This run uses the IHP SG13G2 PDK with a modified .lib file. The gates' delay, capacitance and power values were changed, so the results differ from those of the original IHP SG13G2. The other PDK files (.lef, .gds, wire RC) are unchanged.

==> config.mk <==
export PLATFORM = ihp-sg13g2
export DESIGN_NAME = pc_gen
export DESIGN_NICKNAME = d
export VERILOG_FILES = /design/src/rtl/pc_gen.sv
export SDC_FILE = /design/constraint.sdc
export NUM_CORES = 1
export LEC_CHECK = 0
export ABC_AREA = 1
export BUFFER_PORTS_ARGS = -buffer_cell sg13g2_buf_2
export CAP_MARGIN = 20
export CORE_MARGIN = 22
export CORE_UTILIZATION = 40
export DETAILED_ROUTE_END_ITERATION = 6
export LIB_FILES = /design/modified/sg13g2_stdcell_typ_1p20V_25C.lib
export PLACE_DENSITY_LB_ADDON = 0.2
export SYNTH_ARGS = -nofsm -noshare
export SYNTH_HDL_FRONTEND = slang
export SYNTH_SLANG_ARGS = --single-unit
export TNS_END_PERCENT = 50
==> constraint.sdc <==
create_clock -name clk -period 1.95 [get_ports clk]
set_input_delay 0.39 -clock clk [delete_from_list [all_inputs] [get_ports clk]]
set_output_delay 0.39 -clock clk [all_outputs]
set_load 0.01 [all_outputs]
==> src/rtl/pc_gen.sv <==
// rtl/pc_gen.sv - program-counter generator for the instruction fetch stage
// Issues one fetch address per cycle, redirects on jumps, defers jumps during stalls.
module pc_gen #(
  parameter int            AW       = 32,
  parameter logic [AW-1:0] RESET_PC = '0,
  parameter int            INC      = 4
) (
  input  logic          clk,
  input  logic          rst,
  input  logic          i_jump_valid,
  input  logic [AW-1:0] i_jump_pc,
  input  logic          i_holding,
  input  logic          i_halt_req,
  output logic          o_pc_valid,
  output logic [AW-1:0] o_pc,
  output logic          o_jump_err,
  output logic          o_halted
);

  localparam logic [1:0] BOOT = 2'd0;
  localparam logic [1:0] RUN  = 2'd1;
  localparam logic [1:0] PEND = 2'd2;
  localparam logic [1:0] HALT = 2'd3;

  localparam logic [AW-1:0] INC_V = AW'(INC);

  logic [1:0]    state;
  logic [AW-1:0] pend_pc;
  logic          misaligned;

  // Alignment is always judged on the low two bits, whatever INC is.
  assign misaligned = i_jump_valid && (i_jump_pc[1:0] != 2'b00);

  assign o_pc_valid = (state == RUN) || (state == PEND);
  assign o_halted   = (state == HALT);

  always_ff @(posedge clk) begin
    if (rst) begin
      state      <= BOOT;
      o_pc       <= RESET_PC;
      o_jump_err <= 1'b0;
      pend_pc    <= '0;
    end else begin
      case (state)
        BOOT: state <= RUN;
        RUN: begin
          if (misaligned) begin
            o_jump_err <= 1'b1;
            state      <= HALT;
          end else if (i_jump_valid && !i_holding) begin
            o_pc <= i_jump_pc;
          end else if (i_jump_valid) begin
            pend_pc <= i_jump_pc;
            state   <= PEND;
          end else if (i_halt_req && !i_holding) begin
            state <= HALT;
          end else if (!i_holding) begin
            o_pc <= o_pc + INC_V;
          end
        end
        PEND: begin
          // o_pc stays put until the outstanding fetch completes; newest jump wins.
          if (misaligned) begin
            o_jump_err <= 1'b1;
            state      <= HALT;
          end else if (!i_holding) begin
            o_pc  <= i_jump_valid ? i_jump_pc : pend_pc;
            state <= RUN;
          end else if (i_jump_valid) begin
            pend_pc <= i_jump_pc;
          end
        end
        HALT: state <= HALT;
        default: state <= HALT;
      endcase
    end
  end

endmodule

==> ihp-sg13g2_excerpts/config.mk <==
# Some lines of ihp-sg13g2/config.mk
# A value set with ?= is a default, which the design's own settings replace.
export DONT_USE_CELLS += \
sg13g2_lgcp_1 \
sg13g2_sighold \
sg13g2_slgcp_1 \
sg13g2_dfrbp_2
export MIN_ROUTING_LAYER    ?= Metal2
export MAX_ROUTING_LAYER    ?= Metal5
==> ihp-sg13g2_excerpts/tech.lef <==
# Some lines of ihp-sg13g2/lef/sg13g2_tech.lef
LAYER Metal2
  TYPE ROUTING ;
  DIRECTION VERTICAL ;
  PITCH 0.48 ;
  WIDTH 0.20 ;
END Metal2
LAYER Metal3
  TYPE ROUTING ;
  DIRECTION HORIZONTAL ;
  PITCH 0.42 ;
  WIDTH 0.20 ;
END Metal3
LAYER Metal4
  TYPE ROUTING ;
  DIRECTION VERTICAL ;
  PITCH 0.48 ;
  WIDTH 0.20 ;
END Metal4
LAYER Metal5
  TYPE ROUTING ;
  DIRECTION HORIZONTAL ;
  PITCH 0.42 ;
  WIDTH 0.20 ;
END Metal5
# Some lines of ihp-sg13g2/lef/sg13g2_stdcell.lef
SITE CoreSite
  CLASS CORE ;
  SIZE 0.48 BY 3.78 ;
END CoreSite
==> ihp-sg13g2_excerpts/setRC.tcl <==
# Some lines of ihp-sg13g2/setRC.tcl
# Resistance in kohm and capacitance in pF, per um of wire. Final timing uses extracted values instead.
set_layer_rc -layer Metal2 -resistance 2.53519E-03 -capacitance 1.69121E-04
set_layer_rc -layer Metal3 -resistance 1.54329E-03 -capacitance 1.82832E-04
set_layer_rc -layer Metal4 -resistance 6.31424E-04 -capacitance 1.66454E-04
set_layer_rc -layer Metal5 -resistance 6.84051E-04 -capacitance 8.57431E-05
set_wire_rc -signal -resistance 2.07259E-03 -capacitance 1.73072E-04
set_wire_rc -clock -resistance 2.48603E-03 -capacitance 1.44812E-04
==> ihp-sg13g2_excerpts/modified/cells.lib <==
/* modified .lib (not the original values) */
/* Excerpt of the modified library that the flow read. Cells: for some kinds of gate, the type with
   the most instances after synthesis of the first run. It also covers part of the worst setup path
   after layout of the first run. Delay tables are given for some arcs of that path, cut to the rows
   and columns near its slews and loads. Of an arc's conditions, only those that set its delay on
   the path are kept. The other tables are samples, cut to their first index points. Other cells,
   attributes and tables are omitted. */
/* /design/modified/sg13g2_stdcell_typ_1p20V_25C.lib (modified) */
library (sg13g2_stdcell_typ_1p20V_25C) {
  delay_model : table_lookup;
  capacitive_load_unit (1,pf);
  leakage_power_unit : "1pW";
  time_unit : "1ns";
  voltage_unit : "1V";
  nom_voltage : 1.2;
  power_lut_template (POWER_7x7ds1) {
    variable_1 : input_transition_time;
    variable_2 : total_output_net_capacitance;
  }
  lu_table_template (TIMING_DELAY_7x7ds1) {
    variable_1 : input_net_transition;
    variable_2 : total_output_net_capacitance;
  }
  power_lut_template (passive_POWER_7x1ds1) {
    variable_1 : input_transition_time;
  }
  cell (sg13g2_a21oi_1) {
    area : 9.072;
    cell_leakage_power : 106.464;
    pin (Y) {
      direction : "output";
      function : "!((A1*A2)+B1)";
      max_capacitance : 0.3;
      internal_power () {
        related_pin : "B1";
        rise_power (POWER_7x7ds1) {
          index_1 ("0.0186, 0.0966");
          index_2 ("0.001, 0.0234");
          values ( \
            "0.00143311, 0.00171904", \
            "0.00139512, 0.00156001" \
          );
        }
      }
    }
    pin (A1) {
      direction : "input";
      capacitance : 0.00355643;
    }
    pin (A2) {
      direction : "input";
      capacitance : 0.0035984;
    }
    pin (B1) {
      direction : "input";
      capacitance : 0.00339638;
    }
  }
  cell (sg13g2_a221oi_1) {
    area : 14.5152;
    pin (Y) {
      direction : "output";
      function : "!((A1*A2)+(B1*B2)+C1)";
      max_capacitance : 0.3;
      timing () {
        related_pin : "C1";
        timing_sense : negative_unate;
        timing_type : combinational;
        when : "(!A1 * !A2 * B1 * !B2)";
        cell_fall (TIMING_DELAY_7x7ds1) {
          index_1 ("0.0186, 0.0966, 0.174");
          index_2 ("0.001, 0.0234");
          values ( \
            "0.014093, 0.0429291", \
            "0.0281379, 0.0690155", \
            "0.0357241, 0.0886743" \
          );
        }
      }
    }
    pin (A1) {
      direction : "input";
      capacitance : 0.00350053;
    }
    pin (A2) {
      direction : "input";
      capacitance : 0.00354291;
    }
    pin (B1) {
      direction : "input";
      capacitance : 0.00345095;
    }
    pin (B2) {
      direction : "input";
      capacitance : 0.0035643;
    }
    pin (C1) {
      direction : "input";
      capacitance : 0.00336996;
    }
  }
  cell (sg13g2_buf_1) {
    area : 7.2576;
    cell_leakage_power : 72.8092;
    pin (X) {
      direction : "output";
      function : "A";
      max_capacitance : 0.3;
      timing () {
        related_pin : "A";
        timing_sense : positive_unate;
        timing_type : combinational;
        cell_rise (TIMING_DELAY_7x7ds1) {
          index_1 ("0.0186, 0.0966, 0.174, 0.3294");
          index_2 ("0.001, 0.0234, 0.039");
          values ( \
            "0.0352876, 0.0818736, 0.112813", \
            "0.0589118, 0.105952, 0.136941", \
            "0.0736895, 0.121253, 0.152184", \
            "0.0943647, 0.14392, 0.174792" \
          );
        }
      }
    }
    pin (A) {
      direction : "input";
      capacitance : 0.00255763;
    }
  }
  cell (sg13g2_dfrbpq_1) {
    area : 48.9888;
    cell_leakage_power : 495.201;
    pin (Q) {
      direction : "output";
      function : "IQ";
      max_capacitance : 0.3;
    }
    pin (CLK) {
      direction : "input";
      capacitance : 0.00404373;
      internal_power () {
        rise_power (passive_POWER_7x1ds1) {
          index_1 ("0.0186, 0.0966, 0.174");
          values ( \
            "0.0082851, 0.00799537, 0.00801517" \
          );
        }
      }
    }
    pin (D) {
      direction : "input";
      capacitance : 0.00207265;
    }
    pin (RESET_B) {
      direction : "input";
      capacitance : 0.00742652;
    }
    ff (IQ,IQN) {
      clear : "RESET_B'";
      clocked_on : "CLK";
      next_state : "D";
    }
  }
  cell (sg13g2_dfrbpq_2) {
    area : 50.8032;
    pin (Q) {
      direction : "output";
      function : "IQ";
      max_capacitance : 0.6;
      timing () {
        related_pin : "CLK";
        timing_sense : non_unate;
        timing_type : rising_edge;
        cell_rise (TIMING_DELAY_7x7ds1) {
          index_1 ("0.0186, 0.0966");
          index_2 ("0.001, 0.0468, 0.078");
          values ( \
            "0.144032, 0.205751, 0.243211", \
            "0.176324, 0.238035, 0.275467" \
          );
        }
      }
    }
    pin (CLK) {
      direction : "input";
      capacitance : 0.00405743;
    }
    pin (D) {
      direction : "input";
      capacitance : 0.00207799;
    }
    pin (RESET_B) {
      direction : "input";
      capacitance : 0.00749085;
    }
    ff (IQ,IQN) {
      clear : "RESET_B'";
      clocked_on : "CLK";
      next_state : "D";
    }
  }
  cell (sg13g2_inv_1) {
    area : 5.4432;
    cell_leakage_power : 39.062;
    pin (Y) {
      direction : "output";
      function : "!(A)";
      max_capacitance : 0.3;
      timing () {
        related_pin : "A";
        timing_sense : negative_unate;
        timing_type : combinational;
        cell_rise (TIMING_DELAY_7x7ds1) {
          index_1 ("0.0186, 0.0966");
          index_2 ("0.001, 0.0234, 0.039");
          values ( \
            "0.0180969, 0.0747093, 0.112761", \
            "0.0350534, 0.112094, 0.151661" \
          );
        }
      }
    }
    pin (A) {
      direction : "input";
      capacitance : 0.00364166;
    }
  }
  cell (sg13g2_nand2_1) {
    area : 7.2576;
    cell_leakage_power : 90.9951;
    pin (Y) {
      direction : "output";
      function : "!(A*B)";
      max_capacitance : 0.3;
    }
    pin (A) {
      direction : "input";
      capacitance : 0.00369399;
    }
    pin (B) {
      direction : "input";
      capacitance : 0.00381199;
    }
  }
  cell (sg13g2_nand2_2) {
    area : 10.8864;
    pin (Y) {
      direction : "output";
      function : "!(A*B)";
      max_capacitance : 0.6;
      timing () {
        related_pin : "A";
        timing_sense : negative_unate;
        timing_type : combinational;
        cell_fall (TIMING_DELAY_7x7ds1) {
          index_1 ("0.0186, 0.0966, 0.174");
          index_2 ("0.001, 0.0468");
          values ( \
            "0.0258159, 0.119493", \
            "0.0452577, 0.157993", \
            "0.0562272, 0.191434" \
          );
        }
      }
    }
    pin (A) {
      direction : "input";
      capacitance : 0.00715727;
    }
    pin (B) {
      direction : "input";
      capacitance : 0.00731281;
    }
  }
  cell (sg13g2_nor2_1) {
    area : 7.2576;
    cell_leakage_power : 66.3388;
    pin (Y) {
      direction : "output";
      function : "!(A+B)";
      max_capacitance : 0.3;
      internal_power () {
        related_pin : "B";
        rise_power (POWER_7x7ds1) {
          index_1 ("0.0186, 0.0966");
          index_2 ("0.001, 0.0234, 0.039");
          values ( \
            "0.00156733, 0.00186049, 0.00186224", \
            "0.0015088, 0.00168276, 0.00170768" \
          );
        }
      }
    }
    pin (A) {
      direction : "input";
      capacitance : 0.00386166;
    }
    pin (B) {
      direction : "input";
      capacitance : 0.00370721;
    }
  }
  cell (sg13g2_nor4_2) {
    area : 21.7728;
    pin (Y) {
      direction : "output";
      function : "!(A+B+C+D)";
      max_capacitance : 0.6;
      timing () {
        related_pin : "D";
        timing_sense : negative_unate;
        timing_type : combinational;
        cell_rise (TIMING_DELAY_7x7ds1) {
          index_1 ("0.0186, 0.0966");
          index_2 ("0.001, 0.0468");
          values ( \
            "0.0354916, 0.193751", \
            "0.0493262, 0.208353" \
          );
        }
      }
    }
    pin (A) {
      direction : "input";
      capacitance : 0.00731378;
    }
    pin (B) {
      direction : "input";
      capacitance : 0.00726079;
    }
    pin (C) {
      direction : "input";
      capacitance : 0.00720352;
    }
    pin (D) {
      direction : "input";
      capacitance : 0.00702814;
    }
  }
  cell (sg13g2_o21ai_1) {
    area : 9.072;
    cell_leakage_power : 112.71;
    pin (Y) {
      direction : "output";
      function : "!((A1+A2)*B1)";
      max_capacitance : 0.3;
      timing () {
        related_pin : "A1";
        timing_sense : negative_unate;
        timing_type : combinational;
        cell_rise (TIMING_DELAY_7x7ds1) {
          index_1 ("0.0186, 0.0966, 0.174");
          index_2 ("0.001, 0.0234, 0.039");
          values ( \
            "0.046789, 0.156539, 0.231689", \
            "0.0667438, 0.179222, 0.25457", \
            "0.0797188, 0.198635, 0.274259" \
          );
        }
      }
    }
    pin (A1) {
      direction : "input";
      capacitance : 0.00384357;
    }
    pin (A2) {
      direction : "input";
      capacitance : 0.00380828;
    }
    pin (B1) {
      direction : "input";
      capacitance : 0.00365898;
    }
  }
  cell (sg13g2_tiehi) {
    area : 7.2576;
    cell_leakage_power : 42.3883;
    pin (L_HI) {
      direction : "output";
      function : "1";
    }
  }
  cell (sg13g2_xnor2_1) {
    area : 14.5152;
    cell_leakage_power : 183.081;
    pin (Y) {
      direction : "output";
      function : "!(A^B)";
      max_capacitance : 0.3;
      timing () {
        related_pin : "A";
        timing_sense : non_unate;
        timing_type : combinational;
        cell_rise (TIMING_DELAY_7x7ds1) {
          index_1 ("0.0186, 0.0966, 0.174");
          index_2 ("0.001, 0.0234, 0.039");
          values ( \
            "0.0549401, 0.188279, 0.27911", \
            "0.0827572, 0.220769, 0.311968", \
            "0.100038, 0.248831, 0.340817" \
          );
        }
      }
    }
    pin (A) {
      direction : "input";
      capacitance : 0.0084889;
    }
    pin (B) {
      direction : "input";
      capacitance : 0.00768335;
    }
  }
}
The following results are with the modified .lib, not the original.
# The excerpt's cells in the synthesized netlist of the first run
# synth_cells_by_type
cell_type,n,area_um2
nor2_1,161,1168.5
a21oi_1,128,1161.2
inv_1,120,653.2
dfrbpq_1,67,3282.2
buf_1,36,261.3
a221oi_1,18,261.3
nand2_1,10,72.6
nand2_2,7,76.2
nor4_2,6,130.6
xnor2_1,5,72.6
o21ai_1,5,45.4
tiehi,1,7.3
types not in the excerpt (9),79,777.8
total,643,7970.1

# Cell delays on the worst setup path of the routed design of the first run
# With extracted wires. A load is pins plus wire; the timer also models wire resistance, so a delay can differ from the table's value at that load.
# layout_path_start
path_kind,flip-flop to flip-flop
launch_clk_at_ns,0.2129
# layout_path_arcs
cell_type,arc,edge_in_out,wire_delay_in_ns,in_slew_ns,load_pF,cell_delay_ns,t_out_ns
dfrbpq_2,CLK -> Q,rise -> rise,0.0000,0.0192,0.0214,0.1716,0.3846
nand2_2,A -> Y,rise -> fall,0.0001,0.0476,0.0206,0.0760,0.4607
nor4_2,C -> Y,fall -> rise,0.0004,0.0694,0.0208,0.1289,0.5900
nand2_2,A -> Y,rise -> fall,0.0004,0.1294,0.0123,0.0801,0.6706
nor4_2,D -> Y,fall -> rise,0.0001,0.0596,0.0170,0.0980,0.7686
nand2_2,A -> Y,rise -> fall,0.0002,0.1118,0.0114,0.0741,0.8428
nor4_2,D -> Y,fall -> rise,0.0001,0.0549,0.0225,0.1164,0.9594
buf_1,A -> X,rise -> rise,0.0002,0.1368,0.0071,0.0794,1.0390
buf_1,A -> X,rise -> rise,0.0001,0.0294,0.0057,0.0483,1.0874
buf_1,A -> X,rise -> rise,0.0001,0.0232,0.0132,0.0620,1.1495
buf_1,A -> X,rise -> rise,0.0003,0.0439,0.0061,0.0536,1.2034
buf_1,A -> X,rise -> rise,0.0001,0.0247,0.0035,0.0423,1.2459
(+5 left out),-,-,-,-,-,-,-
buf_1,A -> X,rise -> rise,0.0001,0.0232,0.0064,0.0479,1.5273
buf_1,A -> X,rise -> rise,0.0001,0.0249,0.0042,0.0440,1.5714
buf_1,A -> X,rise -> rise,0.0000,0.0192,0.0036,0.0409,1.6123
buf_1,A -> X,rise -> rise,0.0000,0.0174,0.0031,0.0393,1.6516
buf_1,A -> X,rise -> rise,0.0000,0.0160,0.0054,0.0436,1.6952
buf_1,A -> X,rise -> rise,0.0001,0.0220,0.0077,0.0503,1.7455
a21oi_1,A1 -> Y,rise -> fall,0.0001,0.0286,0.0048,0.0335,1.7791
nor3_1,B -> Y,fall -> rise,0.0000,0.0323,0.0059,0.0678,1.8470
a221oi_1,C1 -> Y,rise -> fall,0.0001,0.0632,0.0049,0.0284,1.8754
inv_1,A -> Y,fall -> rise,0.0000,0.0487,0.0048,0.0354,1.9109
a22oi_1,B2 -> Y,rise -> fall,0.0001,0.0284,0.0045,0.0295,1.9405
nor2_1,B -> Y,fall -> rise,0.0000,0.0347,0.0027,0.0288,1.9693
# layout_path_end
t_arrival_ns,1.9694
required_time_ns,2.0643
path_slack_ns,0.0950

The following results are with the modified .lib, not the original.
==> results of run 1 <==
==> how the worst min path moves through the flow <==
stage                      startpoint     endpoint  slack, ns  depth (start not counted)
after floorplan           pend_pc[13]  pend_pc[13]       0.22                          2
after global routing       pend_pc[4]   pend_pc[4]       0.24                          2
final                      pend_pc[4]   pend_pc[4]       0.23                          2
after global placement     pend_pc[4]   pend_pc[4]       0.23                          2
after CTS                  pend_pc[4]   pend_pc[4]       0.23                          2
after detailed placement   pend_pc[4]   pend_pc[4]       0.23                          2
==> layout make-up <==
type	count	area, sq um
clock buffers	30	938
fillers	1204	9280
inverters	122	670
multi-input cells	415	3730
flip-flops and latches	67	3280
tie cells	67	486
repair buffers	158	1280
==> synthesized netlist by cell type <==
cell	count	area [sq um]
nor2_1	161	1170
nand2_2	7	76.2
a221oi_1	18	261
a21o_1	1	12.7
inv_1	120	653
o21ai_1	5	45.4
inv_2	2	14.5
a21oi_2	2	29.0
nor2b_1	16	145
nor4_2	6	131
nor2_2	4	43.5
a22oi_1	16	174
a21oi_1	128	1160
nand2_1	10	72.6
dfrbpq_1	67	3280
buf_1	36	261
tiehi	1	7.26
nor3_1	34	308
nor3_2	2	32.7
xnor2_1	5	72.6
buf_2	2	18.1
==> cells by family (layout without fill, tap and decap cells) <==
group / count (synthesis) / after routing / share of synthesized area (%)
buf+inv: 160 / 310 / 11.9
flops: 67 / 67 / 41.2
simple gates: 240 / 240 / 24.8
compound gates: 170 / 170 / 21.1
other cells: 1 / 67 / 0.0911
xor+xnor: 5 / 5 / 0.911
==> power groups by stage <==
stage               registers, W  clock network (W)  logic [W]
floorplan                0.00156                  0   0.000335
CTS                      0.00156            0.00162   0.000502
global placement         0.00157                  0   0.000492
finish                   0.00156            0.00159   0.000501
detailed placement       0.00157                  0   0.000497
global route             0.00157            0.00169   0.000571
==> critical path: cells and delay by family, from the launching register on <==
kind                   cells  cell delay, ns
and+or+nand+nor            8            0.68
DFF                        1            0.17
AOI/OAI and AO/OA          3            0.09
buffers and inverters     17            0.82
==> registers in the layout (all words and copies together) (netlist names) <==
register    count
o_jump_err      1
state           2
pend_pc        32
o_pc           32
==> layout by cell type, fill, tap and decap left out, drive strengths merged <==
master    n
a21oi   130
nor4      6
a21o      1
a221oi   18
o21ai     5
nor3     36
a22oi    16
xnor2     5
buf     188
inv     122
nor2    165
tiehi    67
nand2    17
nor2b    16
dfrbpq   67
==> repair_timing <==
action | in CTS | in global routing
gates resized for setup | 0 | 2
setup buffers | 0 | 29
setup endpoints to repair | 0 | 5
==> metal layers <==
metal,part of all wire [%],track usage [%],vias to the layer above
Metal5,0,0,-
Metal4,4.4,0,0
Metal1,-,-,2480
Metal3,44,11.7,113
Metal2,52,18.1,1975
==> metrics by stage <==
stage / power [W] / TNS (ns) / std cells
2_1_floorplan: 0.00190 / 0 / 709
3_3_place_gp: 0.00206 / 0 / 800
3_5_place_dp: 0.00207 / 0 / 800
4_1_cts: 0.00369 / 0 / 830
5_1_grt: 0.00383 / -0.105 / 859
6_report: 0.00365 / 0 / 859
==> results.json, run 1 <==
{
  "cpPeakStageDelay_ns": 0.17,
  "wl_metal3_um": 8070,
  "fin_ws_ns": 0.0950,
  "tightest_slew_ns": 0.234,
  "insertion_delay_ns": 0.22,
  "cts_root_buf": "buf_8",
  "period_needed_ns": 1.86,
  "fin_worst_skew_ns": 0.00556,
  "worstSetupPathType": "reg -> reg",
  "switching_share_pct": 28.9,
  "firstDrtPassIters": 4,
  "final-setup-viol-count": 0,
  "final_area_sq_um": 10400,
  "slew_violations": 0,
  "row_count": 37,
  "h-tree-depth": 4,
  "cts_buffer_depth": 2,
  "drt_wl_total_um": 18400,
  "synth_area_per_cell_sq_um": 12.4,
  "vdd_drop_max_v": 0.00284,
  "pwr-share-comb_pct": 13.7,
  "tap_cells": 0,
  "drc": 0,
  "wl_per_cell_um": 21.4,
  "timing.max_cap.violations": 0,
  "grt_antenna_before_repair": 0,
  "die-width_um": 185,
  "wl_metal4_um": 808,
  "final_layout_size_suffix_gt1_share_pct": 14.7,
  "netlist_instances": 643,
  "crit_path_max_fanout": 4,
  "failed_checks": "max-fanout violations",
  "core_sq_um": 19700,
  "nets": 885,
  "die_area_sq_um": 34300,
  "r2r_end": "o_pc[16]",
  "power_frac_seq_pct": 42.7,
  "clkTransAtPathRegs_ns": 0.02,
  "cp_data_required_time_ns": 2.06,
  "grt_max_degree": 17,
  "r2r_cells": 28,
  "synth_cell_type_count": 21,
  "tritoncts": "done",
  "pwr-share-clk_pct": 43.6,
  "dr.first_iter.drc_count": 224,
  "ys_ff_latch": 67,
  "post-route-util_pct": 52.8,
  "path_common_cell": "buf_1",
  "grt_pass1_vias": 4504,
  "final.period_utilization_pct": 95.1,
  "status": "finished with violations",
  "placed_area_sq_um": 9240,
  "leakagePower_nw": 463,
  "die_h_um": 185,
  "syn_area_sq_um": 7970,
  "timing.critical_path.to": "o_pc[16]",
  "r2r-start": "o_pc[3]",
  "grt.total_usage_pct": 7.27,
  "slew_headroom_pct": 90.7,
  "start_kind": "flip-flop",
  "slowest_stage": "dfrbpq_2",
  "dr_total_vias": 4568,
  "overflow": 0,
  "synth_seq_area_share_pct": 41.2,
  "avgViaCountPerCell": 5.32,
  "p_switching_w": 0.00105,
  "grt_pass1_wl_um": 28400,
  "fanout_violations": 1,
  "cts_buffers": 17,
  "ys_warn_count": 1,
  "p_per_area_nw_per_um2": 352,
  "syn2layout_area_growth_pct": 30.3,
  "worstSetupEndpointType": "flip-flop",
  "p_int_w": 0.00260,
  "cp-startpoint": "o_pc[3]",
  "timing.fmax_mhz": 539,
  "start_util_pct": 40.5,
  "num_io_pins": 72,
  "cp.arrival_ns": 1.97,
  "holdCritPathClass": "reg -> reg",
  "whs_ns": 0.227,
  "hold_violations": 0,
  "ctsHoldBuffers": 0,
  "dpl_worst_slack_ns": 0.118,
  "ant_nets": 0,
  "insertedDiodeCount": 0,
  "r2r_slack_ns": 0.09,
  "clock-sinks": 67,
  "wirelength_metal2_um": 9530,
  "portBuffers": 71,
  "place.gp.congestion": 0.515,
  "dp_hpwl_um": 14300
}
Note: power is estimated with default switching activity, not from simulation.
==> inputs of run 2 (changes only) <==
- CELL_PAD_IN_SITES_DETAIL_PLACEMENT: unset -> 2
- CELL_PAD_IN_SITES_GLOBAL_PLACEMENT: unset -> 2
- CORE_UTILIZATION: 40 -> 35
The following results are with the modified .lib, not the original.
==> run 2 against run 1 <==
  * The run still ends with max-fanout violations unresolved
  * Core utilization decreased by 6.3 points
  * Power grew 1.6%
  * Sequential cell count is the same
  * First-iteration DRC count increased by 3.1%
  * Global-route usage grew 0.74 points
  * Worst setup slack worse by 0.013 ns
  * Register-to-register slack about the same
  * Sequential share of layout area rose by 0.18 points
  * Worst hold slack better by 0.0055 ns
  * Combinational power is 6.6% higher
  * Largest cell class unchanged
  * Highest routed layer unchanged
==> results.json, run 2 (synthesis gave the netlist of run 1 again) <==
{
  "dp_hpwl_um": 17500,
  "start_util_pct": 35.9,
  "crit_family": "simple AND/OR/NAND/NOR gates",
  "start_kind": "flip-flop",
  "final-setup-viol-count": 0,
  "worstSetupEndpointType": "flip-flop",
  "cp_data_required_time_ns": 2.07,
  "die_area_sq_um": 38000,
  "nets": 877,
  "path_common_cell": "nand2_2",
  "grt_antenna_before_repair": 0,
  "die-width_um": 195,
  "drc": 0,
  "cpPeakStageDelay_ns": 0.18,
  "finalSetupTns_ns": 0,
  "final_area_sq_um": 10300,
  "slew_violations": 0,
  "avgViaCountPerCell": 5.48,
  "r2r_slack_ns": 0.08,
  "wirelength_metal2_um": 13000,
  "period_needed_ns": 1.87,
  "fillers": 1569,
  "tritoncts": "done",
  "grt.total_usage_pct": 8.02,
  "core_sq_um": 22200,
  "final_cell_mix": "nor2_1 (161), a21oi_1 (128), inv_1 (120)",
  "wl_metal4_um": 434,
  "wl_metal3_um": 9220,
  "clkTransAtPathRegs_ns": 0.02,
  "insertion_delay_ns": 0.22,
  "drt_wl_total_um": 22600,
  "top_regs": "o_pc: 32 flops, pend_pc: 32 flops, state: 2 flops",
  "grt_pass1_vias": 5047,
  "leakagePower_nw": 567,
  "status": "finished with violations",
  "grt_max_degree": 17,
  "fin_ws_ns": 0.0817,
  "final.period_utilization_pct": 95.8,
  "tightest_slew_ns": 0.241,
  "r2r-start": "o_pc[2]",
  "tap_cells": 0,
  "num_io_pins": 72,
  "syn2layout_area_growth_pct": 29.6,
  "final_layout_size_suffix_gt1_share_pct": 15.0,
  "fanout_violations": 1,
  "h-tree-depth": 4,
  "ctsHoldBuffers": 0,
  "r2r_end": "o_pc[31]",
  "fin_worst_skew_ns": 0.00458,
  "path_cells": "nand2_2 -> nor4_2 -> nand2_2 -> nor4_2 -> nand2_2 -> nor4_2 -> nand2_2 -> nor4_2 -> nand2_2 -> nor4_2 -> nand2_2 -> nor3_2 -> nand2_1 -> nor3_1 -> nor3_1 -> nor3_1 -> nor2b_1 -> nor2b_1 -> nor2b_1",
  "placed_area_sq_um": 9220,
  "firstDrtPassIters": 4,
  "worstSetupPathType": "reg -> reg",
  "min-delay-start": "o_jump_err",
  "hold_violations": 0,
  "insertedDiodeCount": 0,
  "wl_per_cell_um": 26.6,
  "timing.fmax_mhz": 535,
  "overflow": 0,
  "p_per_area_nw_per_um2": 359,
  "slowest_stage": "dfrbpq_2",
  "timing.max_cap.violations": 0,
  "die_h_um": 195,
  "cts_buffer_depth": 2,
  "r2r_cells": 19,
  "portBuffers": 71,
  "cts_buffers": 17,
  "grt_pass1_wl_um": 35200,
  "hold_depth": 2,
  "failed_checks": "max-fanout violations",
  "slew_headroom_pct": 90.4,
  "holdCritPathClass": "reg -> reg",
  "layout_commonest_cell": "nor2_1",
  "dr_total_vias": 4666,
  "place.gp.congestion": 0.520,
  "hold_end": "o_jump_err",
  "dpl_worst_slack_ns": -0.0410,
  "crit_path_max_fanout": 5,
  "row_count": 39,
  "cts_root_buf": "buf_8",
  "vdd_drop_max_v": 0.0191,
  "dr.first_iter.drc_count": 231,
  "cp.depth": 19,
  "ant_nets": 0,
  "crit_buf_inv": 0,
  "clock-sinks": 67,
  "cp.arrival_ns": 1.99,
  "post-route-util_pct": 46.5
}
run 2: cell types whose count changed in the layout (fill, tap and decap cells not counted):
| cell | change |
|---|---|
| inv_1 | +1 |
| buf_2 | +2 |
| dfrbpq_2 | +1 |
| inv_2 | -1 |
| buf_1 | -10 |
| dfrbpq_1 | -1 |
run 2: repair_timing:
| item | 4_1_cts | 5_1_grt |
|---|---|---|
| resized for setup | 0 | 2 |
| setup buffers | 8 | 15 |
| pin swaps | 4 | 9 |
| endpoints found under the setup margin | 4 | 7 |
run 2: metal layers:
metal   GRT usage [%]  share of wire, %
Metal5              0                 0
Metal4         0.0116               1.9
Metal3           11.8                41
Metal2           21.3                57
run 2: worst max-delay path by stage:
stage,startpoint,endpoint,slack (ns)
3_3_place_gp,o_pc[4],o_pc[28],0.14
2_1_floorplan,o_pc[2],o_pc[29],0.25
4_1_cts,o_pc[4],o_pc[31],0.03
5_1_grt,o_pc[3],o_pc[31],-0.05
6_report,o_pc[2],o_pc[31],0.08
3_5_place_dp,o_pc[4],o_pc[31],-0.04
run 2: metrics by stage:
stage | power (W) | instances | hold WS (ns)
6_report | 0.00371 | 851 | 0.233
5_1_grt | 0.00388 | 851 | 0.242
4_1_cts | 0.00374 | 836 | 0.236
3_5_place_dp | 0.00210 | 798 | 0.231
3_3_place_gp | 0.00207 | 798 | 0.224
2_1_floorplan | 0.00190 | 709 | 0.218
run 2: cell type report:
| type | instances | area (sq um) | area share [%] |
|---|---|---|---|
| Multi-Input combinational cell | 415 | 3730 | 36.1 |
| Sequential cell | 67 | 3290 | 31.8 |
| Timing Repair Buffer | 150 | 1220 | 11.8 |
| Clock buffer | 30 | 938 | 9.08 |
| Inverter | 122 | 668 | 6.46 |
| Tie cell | 67 | 486 | 4.71 |
run 2: worst register-to-register path: stages (launching register included):
cell	delay [ns]
dfrbpq_2	0.18
nand2_2	0.06
nor4_2	0.11
nand2_2	0.08
nor4_2	0.12
nand2_2	0.08
nor4_2	0.12
nand2_2	0.10
nor4_2	0.12
nand2_2	0.09
nor4_2	0.10
nand2_2	0.11
nor3_2	0.10
nand2_1	0.07
nor3_1	0.08
nor3_1	0.03
nor3_1	0.10
nor2b_1	0.05
nor2b_1	0.05
nor2b_1	0.02
run 2: where the power goes:
part / internal [W] / switching [W] / total (W)
clock network: 0.000963 / 0.000652 / 0.00162
registers: 0.00151 / 0.0000521 / 0.00156
logic: 0.000123 / 0.000411 / 0.000534
==> inputs of run 3 (changes only) <==
- CELL_PAD_IN_SITES_DETAIL_PLACEMENT: 2 -> unset
- CELL_PAD_IN_SITES_GLOBAL_PLACEMENT: 2 -> unset
- CORE_UTILIZATION: 35 -> 50
- GPL_ROUTABILITY_DRIVEN: unset -> 0
The following results are with the modified .lib, not the original.
==> run 3 against run 2 <==
  * The run still ends with max-fanout violations unresolved
  * First-iteration DRC count rose by 34%
  * Core utilization is 16 points higher
  * Die area down 24%
  * Power down 16%
  * Register-to-register slack about the same
  * Critical path depth did not move
  * Worst hold slack about the same
  * Final cell count fell by 1.8%
  * Non-clock buffer count is 15 lower
  * Final area is 4.6% lower
  * Clock-buffer cell count unchanged
  * Global-route usage rose by 0.75 points
  * Critical endpoint unchanged
  * Largest cell class unchanged
  * Largest power group is now registers
==> results.json, run 3 (synthesis gave the netlist of run 1 again) <==
{
  "row_count": 33,
  "grt.total_usage_pct": 8.76,
  "clkTransAtPathRegs_ns": 0.02,
  "fin_worst_skew_ns": 0.00372,
  "timing.max_cap.violations": 0,
  "insertedDiodeCount": 0,
  "period_needed_ns": 1.86,
  "clock-sinks": 67,
  "dp_hpwl_um": 14600,
  "hold_violations": 0,
  "num_io_pins": 72,
  "overflow": 0,
  "crit_path_max_fanout": 5,
  "worstSetupPathType": "reg -> reg",
  "dr_total_vias": 4650,
  "wl_per_cell_um": 22.0,
  "avgViaCountPerCell": 5.56,
  "drt_wl_total_um": 18400,
  "start_kind": "flip-flop",
  "drc": 0,
  "whs_ns": 0.233,
  "ctsHoldBuffers": 0,
  "start_util_pct": 50.8,
  "core_sq_um": 15700,
  "slew_headroom_pct": 89.4,
  "cp_data_required_time_ns": 2.09,
  "crit_buf_inv": 1,
  "failed_checks": "max-fanout violations",
  "grt_pass1_wl_um": 29000,
  "tap_cells": 0,
  "placed_cells": 795,
  "cts_root_buf": "buf_4",
  "tritoncts": "done",
  "cp.arrival_ns": 2.00,
  "cpPeakStageDelay_ns": 0.20,
  "nets": 862,
  "final_layout_size_suffix_gt1_share_pct": 15.0,
  "cts_buffers": 17,
  "multiInputGateArea_sq_um": 3730,
  "status": "finished with violations",
  "cts_resized": 0,
  "crit_family": "simple AND/OR/NAND/NOR gates",
  "cts_buffer_depth": 2,
  "die_h_um": 170,
  "grt_antenna_before_repair": 0,
  "portBuffers": 71,
  "fillers": 900,
  "leakagePower_nw": 302,
  "top_regs": "o_pc: 32 flops, pend_pc: 32 flops, state: 2 flops",
  "final-setup-viol-count": 0,
  "worstSetupEndpointType": "flip-flop",
  "die-width_um": 170,
  "firstDrtPassIters": 4,
  "stdcell_count": 836,
  "final_cell_mix": "nor2_1 (161), a21oi_1 (128), inv_1 (120)",
  "layout_commonest_cell": "nor2_1",
  "slew_violations": 0,
  "die_area_sq_um": 29000,
  "holdCritPathClass": "reg -> reg",
  "ant_nets": 0,
  "dr.first_iter.drc_count": 309,
  "timing.fmax_mhz": 539,
  "final.period_utilization_pct": 95.2,
  "grt_pass1_vias": 4541,
  "syn2layout_area_growth_pct": 23.7,
  "h-tree-depth": 4,
  "fanout_violations": 1,
  "vdd_drop_max_v": 0.00633,
  "slowest_stage": "dfrbpq_1",
  "insertion_delay_ns": 0.24,
  "tightest_slew_ns": 0.265,
  "path_cells": "nand2_2 -> nor4_2 -> nand2_2 -> nor4_2 -> nand2_2 -> nor4_2 -> nand2_2 -> nor4_2 -> nand2_2 -> nor4_2 -> nand2_2 -> buf_1 -> nor4_2 -> a21oi_1 -> nor3_1 -> nor3_1 -> nor2b_1 -> nor2b_1 -> nor2b_1",
  "p_per_area_nw_per_um2": 318,
  "regArea_sq_um": 3280,
  "grt_max_degree": 17
}
-- run 3: cell count changes in the layout (fill, tap and decap cells not counted), sizes merged --
cell / previous run / this run
buf: 180 / 165
-- run 3: worst register-to-register path, delay by kind of cell (launching register included) --
family | cells | stage delay [ns]
buffers and inverters | 1 | 0.07
and+or+nand+nor | 17 | 1.42
AOI/OAI and AO/OA | 1 | 0.06
DFF | 1 | 0.20
-- run 3: path summary, 6_finish.rpt --
path	endpoint	depth (start not counted)	startpoint	slack (ns)
setup / recovery	o_pc[31]	19	o_pc[2]	0.09
hold / removal	pend_pc[7]	2	pend_pc[7]	0.23
setup reg to reg	o_pc[31]	19	o_pc[2]	0.09
hold reg to reg	pend_pc[7]	2	pend_pc[7]	0.23
-- run 3: report_power, final --
group	internal (W)	total (W)	switching, W
clock	0.000563	0.00107	0.000507
sequential	0.00151	0.00156	0.0000495
combinational	0.000124	0.000508	0.000384
total	0.00219	0.00314	0.000941
-- run 3: layout make-up --
type,count,share of cell area [%]
Multi-Input combinational cell,415,37.9
Tie cell,67,4.93
Sequential cell,67,33.3
Timing Repair Buffer,135,11.3
Inverter,122,6.77
Clock buffer,30,5.89
-- run 3: layer usage --
layer | up-vias | routed length (um) | GRT usage (%)
Metal1 | 2441 | - | -
Metal2 | 2087 | 9310 | 22.0
Metal3 | 120 | 8220 | 13.9
Metal4 | 2 | 807 | 0.126
Metal5 | - | 8 | 0
-- run 3: per-stage QoR --
stage               TNS, ns  cell area, sq um  total power [W]  util (%)  worst slack, ns
global placement          0              9200          0.00205      58.6            0.139
CTS                       0              9800          0.00316      62.4           0.0581
finish                    0              9860          0.00314      62.9           0.0938
floorplan                 0              8450          0.00190         -            0.248
global route        -0.0428              9860          0.00330      62.9          -0.0281
detailed placement        0              9200          0.00207      58.6           0.0383
-- run 3: timing repair --
| item | CTS | global route |
|---|---|---|
| cloned | 0 | 0 |
| endpoints found under the hold margin | 0 | 0 |
| pin swaps | 1 | 7 |
| setup buffers | 2 | 9 |
| setup endpoints to repair | 1 | 6 |
